===== config.mk =====
export PLATFORM = asap7
export DESIGN_NAME = btn_conditioner
export DESIGN_NICKNAME = d
export VERILOG_FILES = /design/src/rtl/btn_conditioner.sv
export SDC_FILE = /design/constraint.sdc
export NUM_CORES = 1
export LEC_CHECK = 0
export ABC_AREA = 1
export BUFFER_PORTS_ARGS = -buffer_cell BUFx2_ASAP7_75t_R
export CAP_MARGIN = 20
export CORE_MARGIN = 2.5
export CORE_UTILIZATION = 35
export CORNER = WC
export CTS_CLUSTER_SIZE = 14
export DETAILED_ROUTE_END_ITERATION = 10
export GPL_TIMING_DRIVEN = 0
export HOLD_SLACK_MARGIN = 2.0
export PLACE_DENSITY_LB_ADDON = 0.05
export SYNTH_ARGS = -nofsm -noshare
export SYNTH_HDL_FRONTEND = slang
export SYNTH_SLANG_ARGS = --single-unit
export TNS_END_PERCENT = 30

===== constraint.sdc =====
# times in ps, capacitances in fF
create_clock -name clk -period 1083 [get_ports clk]
set_clock_uncertainty 5 [all_clocks]
set_input_delay 216.6 -clock clk [delete_from_list [all_inputs] [get_ports clk]]
set_output_delay 216.6 -clock clk [all_outputs]
set_load 5 [all_outputs]

===== src/rtl/btn_conditioner.sv =====
// Push-button front end: per-button 2-flop sync, debounce, press strobe and
// optional auto-repeat. Every output is registered; there is no raw-to-output path.

module btn_conditioner_lane #(
    parameter int unsigned DEBOUNCE_CYCLES = 1_000_000,
    parameter bit          REPEAT_EN       = 1'b0,
    parameter int unsigned REPEAT_DELAY    = 25_000_000,
    parameter int unsigned REPEAT_RATE     = 5_000_000
) (
    input  logic clk,
    input  logic rst,
    input  logic raw,
    output logic level,
    output logic pulse
);
    localparam int unsigned DW   = $clog2(DEBOUNCE_CYCLES + 1);
    localparam int unsigned RMAX = (REPEAT_DELAY > REPEAT_RATE) ? REPEAT_DELAY : REPEAT_RATE;
    localparam int unsigned RW   = $clog2(RMAX + 1);
    localparam logic [DW-1:0] DB_LAST = DW'(DEBOUNCE_CYCLES - 1);
    localparam logic [RW-1:0] RD_LAST = RW'(REPEAT_DELAY - 1);
    localparam logic [RW-1:0] RR_LAST = RW'(REPEAT_RATE - 1);

    typedef enum logic [1:0] {IDLE, DELAY, REPEAT} state_t;

    logic          s1_q, s2_q;
    logic          stable_d, stable_q, prev_q;
    logic [DW-1:0] db_cnt_d, db_cnt_q;
    logic [RW-1:0] rcnt_q;
    logic          pulse_q;
    logic          press;
    state_t        state_q;

    always_ff @(posedge clk or posedge rst) begin
        if (rst) begin
            s1_q <= 1'b0;
            s2_q <= 1'b0;
        end else begin
            s1_q <= raw;
            s2_q <= s1_q;
        end
    end

    // Any sample that agrees with the accepted level restarts the count.
    always_comb begin
        stable_d = stable_q;
        db_cnt_d = '0;
        if (s2_q != stable_q) begin
            if (db_cnt_q == DB_LAST) stable_d = s2_q;
            else                     db_cnt_d = db_cnt_q + DW'(1);
        end
    end

    always_ff @(posedge clk or posedge rst) begin
        if (rst) begin
            stable_q <= 1'b0;
            db_cnt_q <= '0;
            prev_q   <= 1'b0;
        end else begin
            stable_q <= stable_d;
            db_cnt_q <= db_cnt_d;
            prev_q   <= stable_q;
        end
    end

    assign press = stable_q & ~prev_q;

    // Press can only occur in IDLE, so press and repeat strobes never overlap.
    always_ff @(posedge clk or posedge rst) begin
        if (rst) begin
            state_q <= IDLE;
            rcnt_q  <= '0;
            pulse_q <= 1'b0;
        end else begin
            pulse_q <= press;
            if (!REPEAT_EN || !stable_q) begin
                state_q <= IDLE;
                rcnt_q  <= '0;
            end else begin
                case (state_q)
                    IDLE: begin
                        rcnt_q <= '0;
                        if (press) state_q <= DELAY;
                    end
                    DELAY: begin
                        if (rcnt_q == RD_LAST) begin
                            pulse_q <= 1'b1;
                            rcnt_q  <= '0;
                            state_q <= REPEAT;
                        end else begin
                            rcnt_q <= rcnt_q + RW'(1);
                        end
                    end
                    REPEAT: begin
                        if (rcnt_q == RR_LAST) begin
                            pulse_q <= 1'b1;
                            rcnt_q  <= '0;
                        end else begin
                            rcnt_q <= rcnt_q + RW'(1);
                        end
                    end
                    default: begin
                        state_q <= IDLE;
                        rcnt_q  <= '0;
                    end
                endcase
            end
        end
    end

    assign level = stable_q;
    assign pulse = pulse_q;
endmodule

module btn_conditioner #(
    parameter int unsigned                NUM_BTN         = 5,
    parameter int unsigned                DEBOUNCE_CYCLES = 1_000_000,
    parameter logic [NUM_BTN-1:0]         REPEAT_MASK     = 5'b01100,
    parameter int unsigned                REPEAT_DELAY    = 25_000_000,
    parameter int unsigned                REPEAT_RATE     = 5_000_000
) (
    input  logic               clk,
    input  logic               rst,
    input  logic [NUM_BTN-1:0] btn_raw,
    output logic [NUM_BTN-1:0] btn_level,
    output logic [NUM_BTN-1:0] btn_pulse
);
    for (genvar i = 0; i < NUM_BTN; i++) begin : g_btn
        btn_conditioner_lane #(
            .DEBOUNCE_CYCLES(DEBOUNCE_CYCLES),
            .REPEAT_EN      (REPEAT_MASK[i]),
            .REPEAT_DELAY   (REPEAT_DELAY),
            .REPEAT_RATE    (REPEAT_RATE)
        ) u_lane (
            .clk  (clk),
            .rst  (rst),
            .raw  (btn_raw[i]),
            .level(btn_level[i]),
            .pulse(btn_pulse[i])
        );
    end
endmodule


# Yosys cells after proc, flatten, opt, wreduce, memory -nomap -nowiden
# Index checks and enable logic that the tools add are counted.
# Widths: inputs -> output; s select.
[totals]
regBits = 179
inputBits = 7
wordCells = 118
out_inout_bits = 10
[op_classes]
n_eq_ne = 24
bitwise_logic = 10
mux = 34
n_reduce_logical = 9
add_sub_neg = 7
[op_table]
columns = ["operator", "count"]
rows = [
  ["$mux 20", 10],
  ["$mux 25", 6],
  ["$add 20x1->20 const B", 5],
  ["$eq 20x20->1 const B", 5],
  ["$pmux 25 s2", 2],
  ["$add 25x1->25 const B", 2],
  ["$eq 25x23->1 const B", 2],
  ["$eq 25x25->1 const B", 2],
  ["$mux 2", 6],
  ["$ne 3x3->1 const B", 4],
  ["$pmux 2 s3", 2],
  ["$reduce_and 2->1", 5],
  ["$mux 1", 6],
  ["$reduce_and 3->1", 2],
  ["$and 1x1->1", 5],
  ["$ne 1x1->1", 5],
  ["$not 1->1", 5],
  ["$eq 2x1->1 const B", 2],
  ["$eq 2x2->1 const B", 2],
  ["$logic_not 2->1", 2],
  ["$ne 2x2->1 const B", 2],
  ["$pmux 1 s2", 2],
]

# Depth between registers and ports, before layout
[logic_depth]
ltp_word = 5
ltp_mapped = 9
mapped_depth_nobuf = 8

# Hierarchy
# Synthesis repeated with hierarchy kept, for this count alone.
[unflattened]
cells_unflattened = 1082
area_unflattened_um2 = 157.799
[modules_own_cells]
columns = ["module", "n_inst", "seq_area_each_um2", "cells_each", "area_each_um2"]
rows = [
  ["btn_conditioner_lane (g_btn[2].u_lane ...)", 2, 19.712, 301, 44.936],
  ["btn_conditioner_lane (g_btn[0].u_lane ...)", 3, 9.477, 160, 22.643],
]

# Least setup slack after synthesis
# OpenSTA, ideal clock, no wires.
[synth_timing]
path_type = "reg-to-reg"
from = "register g_btn[3].u_lane.rcnt_q[0]"
to = "register g_btn[3].u_lane.rcnt_q[20]"
period_less_slack_ps = 435.7
setup_ps = 36.8
arrival_time_ps = 393.9
slack_ps = 647.3
path_buffers = 1
required_ps = 1041.2
path_stages_with_launch = 10
path_cell_list = "DFFASRHQNx1 NOR2x2 NAND2x2 INVx1 NAND2x1 NOR2x1 AOI21x1 OAI21x1 BUFx6f AOI21x1"
[synth_between]
elab_chain_len = 4
word_cells_on_any_way = 7
classes_between = "add/sub: 1; eq/ne: 2; mux: 4"
[synth_lines]
columns = ["item", "line", "text"]
rows = [
  ["start: declaration", "28", "logic [RW-1:0] rcnt_q;"],
  ["start signal: assignment", "90", "rcnt_q <= rcnt_q + RW'(1);"],
  ["start signal: assignment", "98", "rcnt_q <= rcnt_q + RW'(1);"],
  ["$add 25x1->25, or another cell as far along", "90, 98", ""],
  ["$mux 25 (on tied branches)", "94, 85", ""],
  ["$pmux 25 s2 *", "79", "case (state_q)"],
  ["$mux 25 *", "75", "if (!REPEAT_EN || !stable_q) begin"],
]
# Mark *: on every way between the ends. The rest lies on a longest branch, timed or not.
# A chain may end at the register's enable or synchronous reset.

# Worst setup path after layout
[layout_timing]
from = "register g_btn[3].u_lane.stable_q"
to = "output port btn_level[3]"
[layout_lines]
columns = ["item", "line", "text"]
rows = [
  ["start: declaration", "26", "logic stable_d, stable_q, prev_q;"],
  ["start signal: assignment", "59", "stable_q <= stable_d;"],
  ["end: declaration", "124", "output logic [NUM_BTN-1:0] btn_level,"],
]
# No word-level cell between the ends.

==> flow_summary.ini <==
[status]
status = finished clean

[synthesis]
yosysSeqAreaShare_pct = 45.9
synth_seq_cells = 179
synth_top_area_share_pct = 45.9
ys_types = 30
yosys.area.top_type = DFFASRHQNx1
synth_cells = 1048
ys_top_cells_by_area = DFFASRHQNx1, NOR2x1, NAND2x1
yosys_warnings = 1
syn_area_per_cell_um2 = 0.141
synth_area_um2 = 148

[worst_setup_path]
cp.arrival_ps = 384
path_common_cell = BUFx2
crit_type = flip-flop to primary output
cp-start-kind = flip-flop
critPathBufInv = 3
slowest_stage = DFFASRHQNx1
cp.required_ps = 861
critPathTopFamily = buffers and inverters
crit_path_max_incr_delay_ps = 116
cp-end-kind = primary output
cp_max_fo = 4
path_cells = INVx1, BUFx2, BUFx2

[clock_network]
ctsResizeCount = 0
clk_latency_ps = 135
cts.htree.levels = 4
cts_root_buf = BUFx4
cts.clk_slew.worst_paths_ps = 26
cts_tree = done
cts_setup_buffers = 0
cts_buffer_depth = 2
clkSinkCount = 179
numCtsBuffers = 17
ctsHoldBuffers = 0

[timing]
tns_ps = 0
layout_min_cycle_time_ps = 605
tightest_slew_ps = 151
hold_viol = 0
finalMaxSlewViolations = 0
relSlewSlack_pct = 52.7
fmax_ghz = 1.65
rsz0062_at_grt = false
whs_ps = 62.4
postLayoutSetupSlackWorst_ps = 478
fin_crit_sh_pct = 55.9
setup_violations = 0

[power_and_ir_drop]
worst_ir_drop_vdd_mv = 0.719
cellInternalPower_w = 0.000164
seq_power_share_pct = 38.0
combPwrFrac_pct = 6.4
p_leak_nw = 1610
switching_power_w = 0.0000701
power_w = 0.000235
power_density_mw_per_mm2 = 1400
power_switching_share_pct = 29.8
clkPwrFrac_pct = 55.6

[routing]
viasPerCell = 6.16
drc = 0
first_pass_iters = 3
wl_um = 2390
vias = 8796
initialDrtViolationCount = 152
routedWlPerCell_um = 1.67
ant_nets = 0

[place]
globalplace.congestion = 0.535
dp_slack_ps = 605
dpl.hpwl_um = 1770
placement.io_buffers = 16

[finish]
drive_gt1_share_pct = 17.3
fill_cells = 2158
final_cell_mix = DFFASRHQNx1, TIEHIx1, INVx1
nNetsFinal = 1273
diodes = 0
syn_to_final_growth_pct = 13.9

[global_route]
grt_max_degree = 36
grt_pass1_wl_um = 4060
grt_usage_pct = 4.75
grt_overflow = 0
grt_pass1_vias = 8435

[die]
die_w_um = 25.6
rows = 75
core_area_um2 = 414
pin_count = 17
die_h_um = 25.6
start_util_pct = 35.7
fp.dieArea_um2 = 653

[run]
drv_cap = 0

[min_path]
hold_class = flip-flop to flip-flop
cell usage after synthesis (all sizes together):
cell type and n:
OR3 12, NAND3 36, INV 165, AND3 80
OA211 1, AO21 24, TIEHI 1, XOR2 23
OR4 1, NAND2 108, OA21 25, NOR3 20
OR2 6, AOI211 2, AOI21 48, XNOR2 15
AND4 23, DFFASRHQN 179, NOR2 167, OAI21 34
AND2 56, BUF 22
metrics by stage:
stage	instance area, um^2	instances	utilization, %
final	168	1429	40.6
after global routing	168	1429	40.6
after CTS	168	1429	40.6
after detailed placement	163	1397	39.3
after global placement	161	1392	38.9
after floorplan	156	1226	-
registers in the layout, indices dropped and copies added (netlist names):
| signal | flops |
|---|---|
| g_btn.u_lane.pulse | 5 |
| g_btn.u_lane.state_q | 4 |
| g_btn.u_lane.level | 5 |
| g_btn.u_lane.db_cnt_q | 100 |
| g_btn.u_lane.prev_q | 5 |
| g_btn.u_lane.s1_q | 5 |
| g_btn.u_lane.s2_q | 5 |
| g_btn.u_lane.rcnt_q | 50 |
area by class of cell:
class | count | area [um^2] | share of cell area (%)
Timing Repair Buffer | 21 | 2.77 | 1.64
Clock buffer | 24 | 4.61 | 2.74
Multi-Input combinational cell | 681 | 70.8 | 42.1
Inverter | 165 | 7.32 | 4.35
Sequential cell | 179 | 67.9 | 40.3
Tap cell | 150 | 4.37 | 2.60
Clock inverter | 8 | 0.948 | 0.563
Tie cell | 179 | 7.83 | 4.65
Buffer | 22 | 1.90 | 1.13
kinds of logic after synthesis:
family / share of synthesized area, %
other: 0.0296
flip-flops: 45.9
AND/OR/NAND/NOR: 33.8
AO/OA/AOI/OAI: 9.93
XOR/XNOR: 4.12
buffers and inverters: 6.20
power groups by stage:
stage / Clock (W) / Combinational (W) / Sequential, W
final: 0.000131 / 0.0000150 / 0.0000894
after global routing: 0.000140 / 0.0000164 / 0.0000893
after CTS: 0.000135 / 0.0000152 / 0.0000893
after detailed placement: 0 / 0.0000152 / 0.0000916
after global placement: 0 / 0.0000136 / 0.0000917
after floorplan: 0 / 0.0000119 / 0.0000915
final timing paths:
kind	from	endpoint	slack, ps	cells past startpoint
setup / recovery	g_btn[3].u_lane.level	btn_level[3]	478	3
hold / removal	g_btn[3].u_lane.s1_q	g_btn[3].u_lane.s2_q	62	1
setup reg to reg	g_btn[3].u_lane.rcnt_q[0]	g_btn[3].u_lane.rcnt_q[23]	607	9
hold reg to reg	g_btn[3].u_lane.s1_q	g_btn[3].u_lane.s2_q	62	1
max in group asynchronous	rst	g_btn[3].u_lane.db_cnt_q[12]	761	5
min in group asynchronous	rst	g_btn[3].u_lane.rcnt_q[18]	98	2
per-layer routing:
metal | share of wire, % | up-vias | track usage [%] | wire length (um)
M2 | 44 | 5080 | 10.6 | 1050
M4 | 3.5 | 40 | 1.70 | 83
M3 | 50 | 122 | 9.45 | 1200
M7 | 0 | - | 0 | 0
M6 | 0 | 0 | 0 | 0
M5 | 2.3 | 0 | 1.50 | 55
M1 | - | 3554 | - | -
Power figures use the tool's default switching activity.
